`src/rtl/uart_rx.sv`:
```
// UART receiver: 2-flop synchronizer, start/data/parity/stop framing FSM, show-ahead receive FIFO.
// Optional parity checking is enabled by defining UART_RX_PARITY_CHECK_EN.
module uart_rx #(
  parameter int SYSCLK_RATE = 4,
  parameter int BAUD_RATE   = 1,
  parameter int DATA_BITS   = 8,
  parameter int STOP_BITS   = 2,
  parameter int FIFO_DEPTH  = 8
) (
  input  logic                                 SysClk,
  input  logic                                 Rst_n,
  input  logic                                 Rx,
  input  logic                                 RxRead,
  output logic [DATA_BITS-1:0]                 RxData,
  output logic                                 RxEmpty,
  output logic                                 RxFull,
  output logic [$clog2(FIFO_DEPTH+1)-1:0]      RxCount,
  output logic                                 FramingErr,
  output logic                                 ParityErr,
  output logic                                 OverrunErr,
  input  logic                                 ErrClear
);

  localparam int DIV = SYSCLK_RATE / BAUD_RATE;
  localparam int CW  = $clog2(DIV);
  localparam int PW  = (FIFO_DEPTH > 1) ? $clog2(FIFO_DEPTH) : 1;
  localparam int NW  = $clog2(FIFO_DEPTH + 1);

  localparam logic [CW-1:0] CNT_MID   = CW'(DIV / 2 - 1);
  localparam logic [CW-1:0] CNT_LAST  = CW'(DIV - 1);
  localparam logic [2:0]    DATA_LAST = 3'(DATA_BITS - 1);
  localparam logic [2:0]    STOP_LAST = 3'(STOP_BITS - 1);
  localparam logic [PW-1:0] PTR_LAST  = PW'(FIFO_DEPTH - 1);
  localparam logic [NW-1:0] CNT_FULL  = NW'(FIFO_DEPTH);

  typedef enum logic [2:0] {IDLE, START, DATA, PARITY, STOP} state_t;

  logic                 rx_p0, rx_p1, rx_p2;
  logic                 vld_p0, vld_p1;
  state_t               state;
  logic [CW-1:0]        cnt;
  logic [2:0]           bcnt;
  logic [DATA_BITS-1:0] shift;
  logic                 stop_bad;
`ifdef UART_RX_PARITY_CHECK_EN
  logic                 par;
`endif
  logic [DATA_BITS-1:0] mem [FIFO_DEPTH];
  logic [PW-1:0]        wptr, rptr, wptr_nxt, rptr_nxt;
  logic                 fall, tick, frame_done, frame_bad, par_bad, ovr, wr, rd;

  // Synchronizer stages; vld_pN marks when rx_p1 holds a real line sample, so a line
  // that is low out of reset never looks like a falling edge.
  always_ff @(posedge SysClk or negedge Rst_n) begin
    if (!Rst_n) begin
      rx_p0  <= 1'b1;
      rx_p1  <= 1'b1;
      rx_p2  <= 1'b0;
      vld_p0 <= 1'b0;
      vld_p1 <= 1'b0;
    end else begin
      rx_p0  <= Rx;
      rx_p1  <= rx_p0;
      rx_p2  <= vld_p1 & rx_p1;
      vld_p0 <= 1'b1;
      vld_p1 <= vld_p0;
    end
  end

  assign fall       = rx_p2 & ~rx_p1;
  assign tick       = (cnt == CNT_LAST);
  assign frame_done = (state == STOP) && tick && (bcnt == STOP_LAST);
  assign frame_bad  = stop_bad | ~rx_p1;
`ifdef UART_RX_PARITY_CHECK_EN
  assign par_bad    = ^{shift, par};
`else
  assign par_bad    = 1'b0;
`endif
  assign rd  = RxRead && (RxCount != '0);
  assign ovr = frame_done && !frame_bad && !par_bad && RxFull && !RxRead;
  assign wr  = frame_done && !frame_bad && !par_bad && (!RxFull || RxRead);

  // Framing FSM
  always_ff @(posedge SysClk or negedge Rst_n) begin
    if (!Rst_n) begin
      state    <= IDLE;
      cnt      <= '0;
      bcnt     <= '0;
      shift    <= '0;
      stop_bad <= 1'b0;
`ifdef UART_RX_PARITY_CHECK_EN
      par      <= 1'b0;
`endif
    end else begin
      case (state)
        IDLE: begin
          if (fall) begin
            state <= START;
            cnt   <= '0;
          end
        end
        START: begin
          if (cnt == CNT_MID) begin
            cnt   <= '0;
            bcnt  <= '0;
            state <= rx_p1 ? IDLE : DATA;
          end else begin
            cnt <= cnt + 1'b1;
          end
        end
        DATA: begin
          if (tick) begin
            cnt   <= '0;
            shift <= (shift >> 1) | (DATA_BITS'(rx_p1) << (DATA_BITS - 1));
            if (bcnt == DATA_LAST) begin
              bcnt  <= '0;
              state <= PARITY;
            end else begin
              bcnt <= bcnt + 1'b1;
            end
          end else begin
            cnt <= cnt + 1'b1;
          end
        end
        PARITY: begin
          if (tick) begin
            cnt      <= '0;
            stop_bad <= 1'b0;
            state    <= STOP;
`ifdef UART_RX_PARITY_CHECK_EN
            par      <= rx_p1;
`endif
          end else begin
            cnt <= cnt + 1'b1;
          end
        end
        STOP: begin
          if (tick) begin
            cnt      <= '0;
            stop_bad <= stop_bad | ~rx_p1;
            if (bcnt == STOP_LAST) begin
              bcnt  <= '0;
              state <= IDLE;
            end else begin
              bcnt <= bcnt + 1'b1;
            end
          end else begin
            cnt <= cnt + 1'b1;
          end
        end
        default: state <= IDLE;
      endcase
    end
  end

  // Receive FIFO
  assign wptr_nxt = (wptr == PTR_LAST) ? '0 : wptr + 1'b1;
  assign rptr_nxt = (rptr == PTR_LAST) ? '0 : rptr + 1'b1;

  always_ff @(posedge SysClk) begin
    if (wr) mem[wptr] <= shift;
  end

  always_ff @(posedge SysClk or negedge Rst_n) begin
    if (!Rst_n) begin
      wptr    <= '0;
      rptr    <= '0;
      RxCount <= '0;
      RxData  <= '0;
    end else begin
      if (wr) wptr <= wptr_nxt;
      if (rd) rptr <= rptr_nxt;
      case ({wr, rd})
        2'b10:   RxCount <= RxCount + 1'b1;
        2'b01:   RxCount <= RxCount - 1'b1;
        default: RxCount <= RxCount;
      endcase
      // Head register tracks the entry at rptr; it only changes on a pop or a write into an empty FIFO.
      if (rd) begin
        if (RxCount > NW'(1)) RxData <= mem[rptr_nxt];
        else if (wr)          RxData <= shift;
      end else if (wr && (RxCount == '0)) begin
        RxData <= shift;
      end
    end
  end

  assign RxEmpty = (RxCount == '0);
  assign RxFull  = (RxCount == CNT_FULL);

  // Sticky error flags; a set in the same cycle as ErrClear wins.
  always_ff @(posedge SysClk or negedge Rst_n) begin
    if (!Rst_n) begin
      FramingErr <= 1'b0;
      OverrunErr <= 1'b0;
    end else begin
      FramingErr <= (frame_done && frame_bad) ? 1'b1 : (ErrClear ? 1'b0 : FramingErr);
      OverrunErr <= ovr ? 1'b1 : (ErrClear ? 1'b0 : OverrunErr);
    end
  end

`ifdef UART_RX_PARITY_CHECK_EN
  always_ff @(posedge SysClk or negedge Rst_n) begin
    if (!Rst_n) ParityErr <= 1'b0;
    else        ParityErr <= (frame_done && !frame_bad && par_bad) ? 1'b1 :
                             (ErrClear ? 1'b0 : ParityErr);
  end
`else
  assign ParityErr = 1'b0;
`endif

endmodule

```
`config.mk`:
```
export PLATFORM = asap7
export DESIGN_NAME = uart_rx
export DESIGN_NICKNAME = d
export VERILOG_FILES = /design/src/rtl/uart_rx.sv
export SDC_FILE = /design/constraint.sdc
export NUM_CORES = 1
export LEC_CHECK = 0
export BUFFER_PORTS_ARGS = -buffer_cell BUFx2_ASAP7_75t_R
export CORE_AREA = 1.2 1.2 16.4 16.6
export CORNER = BC
export DETAILED_ROUTE_END_ITERATION = 10
export DIE_AREA = 0 0 17.6 17.8
export HOLD_SLACK_MARGIN = 12.0
export PLACE_DENSITY = 0.56
export SYNTH_ARGS = -nofsm -noshare
export SYNTH_HDL_FRONTEND = slang
export SYNTH_SLANG_ARGS = --single-unit
```
`constraint.sdc`:
```
# times in ps, capacitances in fF
create_clock -name SysClk -period 260 [get_ports SysClk]
set_input_delay 0 -clock SysClk [delete_from_list [all_inputs] [get_ports SysClk]]
set_output_delay 0 -clock SysClk [all_outputs]
set_load 2 [all_outputs]
```
==> impl_metrics.csv, run 1 <==
group,metric,value,unit
finish,fin_nets,624,
global_routing,grt.overflow.total,0,
pwr,swShare,41.1,%
synth,yosys.area.top_type,"DFFHQNx1",
sta,post-route-period-util,97.7,%
finish,drive_gt1_share,36.1,%
synth,yosysWarnings,1,
routing,drtAntennaViolNets,0,
pwr,p_seq_share,36.9,%
pwr,pwr-share-comb,47.4,%
clocking,root_buffer,"BUFx4",
synth,syn_inst,547,
worst_setup_path,endpoint_kind,"flop",
worst_setup_path,path_class,"reg -> reg",
synth,synthAdderAreaFrac,0,%
worst_setup_path,worstSetupStartpointType,"flop",
sta,rsz0062_at_grt,"no",
synth,synth-simple-area-share,22.6,%
routing,drt_pass1_iterations,3,
worst_setup_path,cp_max_fo,16,
finish,fin_area,88.1,um^2
synth,syn_area,79.6,um^2
status,status,"finished clean",
placed_design,post-dp-hpwl,1260,um
sta,max-slew-margin-rel,63.8,%
pwr,leakage,50.5,nW
sta,final.setup_skew,4.10,ps
worst_setup_path,cpMostUsedCell,"OR5x1",
pwr,clkPwrFrac,15.7,%
global_routing,grt_pass1_wl,2690,um
die,die-width,17.6,um
sta,drv_slew,0,
routing,drc,0,
synth,synth_comb_area_leader,"compound AO/OA/AOI/OAI gates",
sta,tightest_slew,116,ps
sta,holdWs,17.0,ps
synth,synth_compound_area_share,24.7,%
routing,wl_m3,887,um
synth,synth_most_common_cell,"AOI21x1",
synth,yosysSeqAreaShare,43.5,%
clocking,cts_buffers,9,
die,dieArea,313,um^2
finish,synthToLayoutAreaGrowth,10.7,%
routing,detail_route.wl_per_cell,2.35,um
global_routing,grt_util_all_layers,6.81,%
clocking,cts_buffer_depth,2,
clocking,htree_levels,3,
placed_design,numPortBuffers,20,
clocking,clock-sinks,106,
job,maxCapViolCount,0,
clocking,clk_pin_slew_worst_paths,23,ps
pwr,p_int,1.47,mW
pwr,peakVddDrop,6.08,mV
sta,fin_tns_setup,0,ps
synth,ys.flop_type,"DFFHQNx1",
pwr,switchingPower,1.02,mW
synth,synth_cell_type_count,39,
worst_setup_path,max_stage_delay,71,ps
sta,post-route-min-period,254,ps
sta,fmax,3940,MHz
placed_design,gp_congestion,0.556,
synth,yosys.area_share.xor_xnor,2.42,%
die,rows,56,
global_routing,grt_pass1_vias,4936,
clocking,tritoncts,"done",
synth,synthTopCellsByCount,"AOI21x1 (65), DFFHQNx1 (64), AND2x2 (52)",
pwr,p_per_area,28300,nW/um^2
placed_design,placed_cell_area,84.3,um^2
worst_setup_path,slowest_stage,"OR5x1",
routing,first_iter_violations,172,
synth,synth-async-reset-ratio,39.6,%
routing,dr_total_vias,5367,
worst_setup_path,cp.arrival,292,ps
routing,wl_m4,94,um
synth,synth_area_per_cell,0.145,um^2
global_routing,grt_max_degree,27,
clocking,post_cts_resize_count,0,
synth,synth_area_leaders,"DFFHQNx1 (23%), DFFASRHQNx1 (20%), AOI21x1 (9.5%), AND2x2 (5.7%), OR3x1 (3.7%)",
routing,wl_m2,715,um
clocking,clk_latency,51,ps
die,core_area,229,um^2
sta,hold_viol,0,
finish,fin_cells,735,
die,die_height,17.8,um
worst_setup_path,required,298,ps
routing,vias_per_cell,7.30,
sta,setup_viol,0,
placed_design,place_inst,698,
die,io-pin-count,22,
worst_hold_path,hp-class,"in -> reg",
die,start_util,34.8,%
worst_setup_path,cp_cell_sequence,"INVx1, OR5x1, OR5x1, OA21x2, AOI21x1",
finish,post-route-util,38.5,%
synth,synth_seq_cells,106,
synth,synth_top_area_share,23.5,%
finish,antennaDiodeCount,0,
routing,routed_wl,1730,um
[cell families (layout without fill, tap and decap cells)]
kind of cell | Yosys count | after routing
flops | 106 | 106
compound gates | 165 | 165
simple gates | 179 | 179
other cells | 2 | 44
buf+inv | 83 | 117
xor+xnor | 12 | 12
[path summary, 6_finish.rpt]
path                            slack, ps         to    start  cells after the start
worst max-delay path                    6  mem[6][5]  bcnt[1]                      5
worst min-delay path                   17      rx_p0       Rx                      7
worst max register to register          6  mem[6][5]  bcnt[1]                      5
worst min register to register         31     vld_p1   vld_p0                      1
max in group asynchronous             188   shift[0]    Rst_n                      9
min in group asynchronous              20      rx_p0    Rst_n                      8
[worst max-delay path: cells and delay by family (launching register included)]
family / cells / cell delay (ps)
compound gates: 2 / 41
flops: 1 / 55
buf+inv: 1 / 14
simple gates: 2 / 125
[state kept, by name, indices dropped and copies added (netlist names)]
signal	flops
shift	8
bcnt	3
mem	64
RxData	8
stop_bad	1
rx_p2	1
rptr	3
vld_p1	1
FramingErr	1
rx_p0	1
cnt	2
OverrunErr	1
state	3
rx_p1	1
wptr	3
RxCount	4
vld_p0	1
[stage by stage]
stage	worst slack, ps	power (mW)
after CTS	9.89	2.50
after global placement	19.9	2.11
after global routing	0.459	2.57
after detailed placement	14.8	2.12
after floorplan	52.3	1.94
final	5.89	2.49
[power groups by stage]
stage | clock (mW) | sequential (mW) | combinational (mW)
floorplan | 0 | 0.818 | 1.12
global placement | 0 | 0.941 | 1.17
detailed placement | 0 | 0.944 | 1.17
CTS | 0.397 | 0.920 | 1.18
global route | 0.413 | 0.930 | 1.23
finish | 0.392 | 0.919 | 1.18
[cell usage in the layout (no fill, tap or decap), types with 3 or more instances in the layout]
cell | netlist | layout
BUFx4 | 0 | 9
AO32x1 | 5 | 5
DFFASRHQNx1 | 42 | 42
BUFx2 | 28 | 42
OA211x2 | 20 | 20
AND4x1 | 13 | 13
INVx1 | 41 | 42
OA21x2 | 29 | 29
NAND2x1 | 22 | 22
DFFHQNx1 | 64 | 64
OR2x2 | 6 | 6
TIEHIx1 | 1 | 43
NOR2x1 | 8 | 8
OR3x1 | 34 | 34
BUFx3 | 10 | 19
OR5x1 | 10 | 10
AOI21x1 | 65 | 65
AO221x1 | 3 | 3
AO21x1 | 10 | 10
AOI22x1 | 8 | 8
OA22x2 | 16 | 16
NOR2x2 | 3 | 3
AND2x2 | 52 | 52
XNOR2x2 | 11 | 11
OAI21x1 | 3 | 3
AND5x2 | 6 | 6
OR4x1 | 6 | 6
AND3x1 | 11 | 11
[cell type report]
| cell class | instances | area [um^2] |
|---|---|---|
| Clock inverter | 4 | 0.583 |
| Tap cell | 112 | 3.27 |
| Fill cell | 1091 | 141 |
| Inverter | 41 | 1.79 |
| Multi-Input combinational cell | 356 | 39.6 |
| Clock buffer | 11 | 1.59 |
| Timing Repair Buffer | 61 | 4.72 |
| Sequential cell | 106 | 34.6 |
| Tie cell | 44 | 1.92 |
[per-layer routing]
layer / part of all wire (%) / up-vias / global-route usage [%]
M1: - / 2035 / -
M3: 51 / 223 / 13.9
M6: 0 / 0 / 0
M7: 0 / - / 0
M5: 1.6 / 0 / 1.36
M2: 41 / 3087 / 16.0
M4: 5.4 / 22 / 1.93
[repair_timing]
action / CTS / global route
hold buffers: 22 / 0
setup buffers: 0 / 0
endpoints found under the hold margin: 56 / 0
Power figures use the tool's default switching activity.
==> run 2: changes to the inputs <==
--- a/config.mk
+++ b/config.mk
@@ -6,12 +6,13 @@
 export NUM_CORES = 1
 export LEC_CHECK = 0
 export BUFFER_PORTS_ARGS = -buffer_cell BUFx2_ASAP7_75t_R
-export CORE_AREA = 1.2 1.2 16.4 16.6
+export CORE_AREA = 1.2 1.2 19.2 19.4
 export CORNER = BC
 export DETAILED_ROUTE_END_ITERATION = 10
-export DIE_AREA = 0 0 17.6 17.8
+export DIE_AREA = 0 0 20.4 20.6
 export HOLD_SLACK_MARGIN = 12.0
-export PLACE_DENSITY = 0.56
+export MAX_ROUTING_LAYER = M5
+export PLACE_DENSITY = 0.45
 export SYNTH_ARGS = -nofsm -noshare
 export SYNTH_HDL_FRONTEND = slang
 export SYNTH_SLANG_ARGS = --single-unit
==> impl_metrics.csv, run 2 (same netlist as run 1, synthesis figures left out) <==
group,metric,value,unit
placed_design,gp_congestion,0.588,
pwr,peakVddDrop,6.67,mV
sta,hold_viol,0,
finish,final_cell_mix,"AOI21x1 (65), DFFHQNx1 (64), AND2x2 (52)",
routing,drc,0,
pwr,swShare,41.6,%
worst_setup_path,worstReg2RegEnd,"mem[2][1]",
die,rows,66,
finish,final_common_cell,"AOI21x1",
finish,drive_gt1_share,36.3,%
worst_setup_path,required,299,ps
placed_design,numPortBuffers,20,
routing,vias_per_cell,7.18,
finish,post-route-util,27.7,%
placed_design,post-dp-hpwl,1300,um
die,io-pin-count,22,
finish,antennaDiodeCount,0,
finish,synthToLayoutAreaGrowth,11.4,%
sta,final.setup_skew,4.70,ps
worst_setup_path,endpoint_kind,"flop",
global_routing,grt_util_all_layers,6.87,%
clocking,root_buffer,"BUFx4",
finish,largestRegisters,"mem: 64 flops, RxData: 8 flops, shift: 8 flops",
finish,fin_nets,623,
sta,drv_slew,0,
placed_design,place_ws,27.4,ps
sta,rsz0062_at_grt,"no",
global_routing,grt_pass1_vias,4958,
pwr,clkPwrFrac,15.5,%
sta,worst_slack,19.1,ps
routing,routed_wl,1800,um
die,die-width,20.4,um
routing,drt_pass1_iterations,4,
global_routing,grt_max_degree,43,
sta,post-route-min-period,241,ps
worst_setup_path,r2r_cells,6,
worst_setup_path,worstSetupStartpointType,"flop",
pwr,power.total,2.51,mW
clocking,cts_buffers,9,
routing,wl_m4,84,um
clocking,clk_latency,53,ps
die,dieArea,420,um^2
clocking,post_cts_resize_count,0,
routing,drtAntennaViolNets,0,
pwr,p_int,1.46,mW
finish,ff_latch_area,34.6,um^2
worst_hold_path,hp-class,"in -> async",
worst_setup_path,path_class,"reg -> reg",
clocking,htree_levels,3,
finish,top_register,"mem",
pwr,p_seq_share,34.6,%
pwr,pwr-share-comb,49.9,%
sta,setup_viol,0,
clocking,cts_buffer_depth,2,
die,die_height,20.6,um
clocking,ctsHoldBuffers,18,
sta,post-route-period-util,92.6,%
die,core_area,319,um^2
finish,largest_reg_flops,64,
clocking,cts_setup_buffers,0,
finish,multi_input_area,39.6,um^2
sta,fmax,4150,MHz
finish,fill_cells,1383,
global_routing,grt.overflow.total,0,
worst_setup_path,r2r_slack,19,ps
die,start_util,24.9,%
routing,wl_m2,776,um
clocking,clock-sinks,106,
worst_setup_path,cp.arrival,280,ps
clocking,clk_pin_slew_worst_paths,25,ps
sta,max-slew-margin-rel,48.5,%
job,maxCapViolCount,0,
pwr,leakage,50.7,nW
routing,detail_route.wl_per_cell,2.39,um
global_routing,grt_pass1_wl,2800,um
sta,tightest_slew,165,ps
status,status,"finished clean",
routing,first_iter_violations,141,
pwr,p_per_area,28300,nW/um^2
routing,wl_m3,916,um
worst_setup_path,cp_max_fo,16,
clocking,tritoncts,"done",
pwr,switchingPower,1.04,mW
sta,fin_tns_setup,0,ps
routing,dr_total_vias,5419,
worst_setup_path,r2r-start,"bcnt[1]",
run 2: cell count changes in the layout (fill, tap and decap cells not counted), sizes merged:
cell,delta
INV,+1
BUF,-1
run 2: layer usage:
layer / global-route usage, % / vias to the layer above / share of wire (%)
M1: - / 2034 / -
M2: 12.5 / 3175 / 43
M3: 10.7 / 192 / 51
M4: 1.14 / 18 / 4.7
M5: 1.15 / 0 / 1.5
M6: - / 0 / 0
M7: - / - / 0
run 2: power groups by stage:
stage,Clock [mW],Sequential [mW],Combinational (mW)
after global routing,0.412,0.876,1.31
final,0.388,0.867,1.25
after CTS,0.396,0.868,1.26
after floorplan,0,0.818,1.12
after detailed placement,0,0.892,1.25
after global placement,0,0.891,1.25
run 2: how the worst max path moves through the flow:
stage	depth (start not counted)	slack, ps	end	start
2_1_floorplan	6	52	mem[2][0]	RxCount[3]
3_3_place_gp	6	30	mem[2][4]	bcnt[1]
3_5_place_dp	5	27	mem[2][0]	RxCount[1]
4_1_cts	6	22	mem[2][1]	bcnt[1]
5_1_grt	5	14	mem[3][1]	bcnt[1]
6_report	6	19	mem[2][1]	bcnt[1]
run 2: final cells by class:
| type | count | share of cell area (%) |
|---|---|---|
| flip-flops and latches | 106 | 39.0 |
| inverters | 41 | 2.02 |
| repair buffers | 60 | 5.36 |
| tie cells | 44 | 2.17 |
| clock inverters | 5 | 0.789 |
| well taps | 132 | 4.34 |
| multi-input cells | 356 | 44.7 |
| clock buffers | 11 | 1.61 |
run 2: critical path, stage by stage, from the launching register on:
cell and delay [ps]:
DFFASRHQNx1 56, INVx1 14, OR5x1 55, OR5x1 38, BUFx3 22, OA21x2 25
AOI21x1 9
run 2: stage by stage:
stage / hold slack, ps / cells / instance area [um^2]
floorplan: -25.8 / 589 / 81.4
global placement: 1.22 / 721 / 85.2
detailed placement: 1.22 / 721 / 85.2
CTS: 12.2 / 755 / 88.6
global route: 13.3 / 755 / 88.6
finish: 11.8 / 755 / 88.6
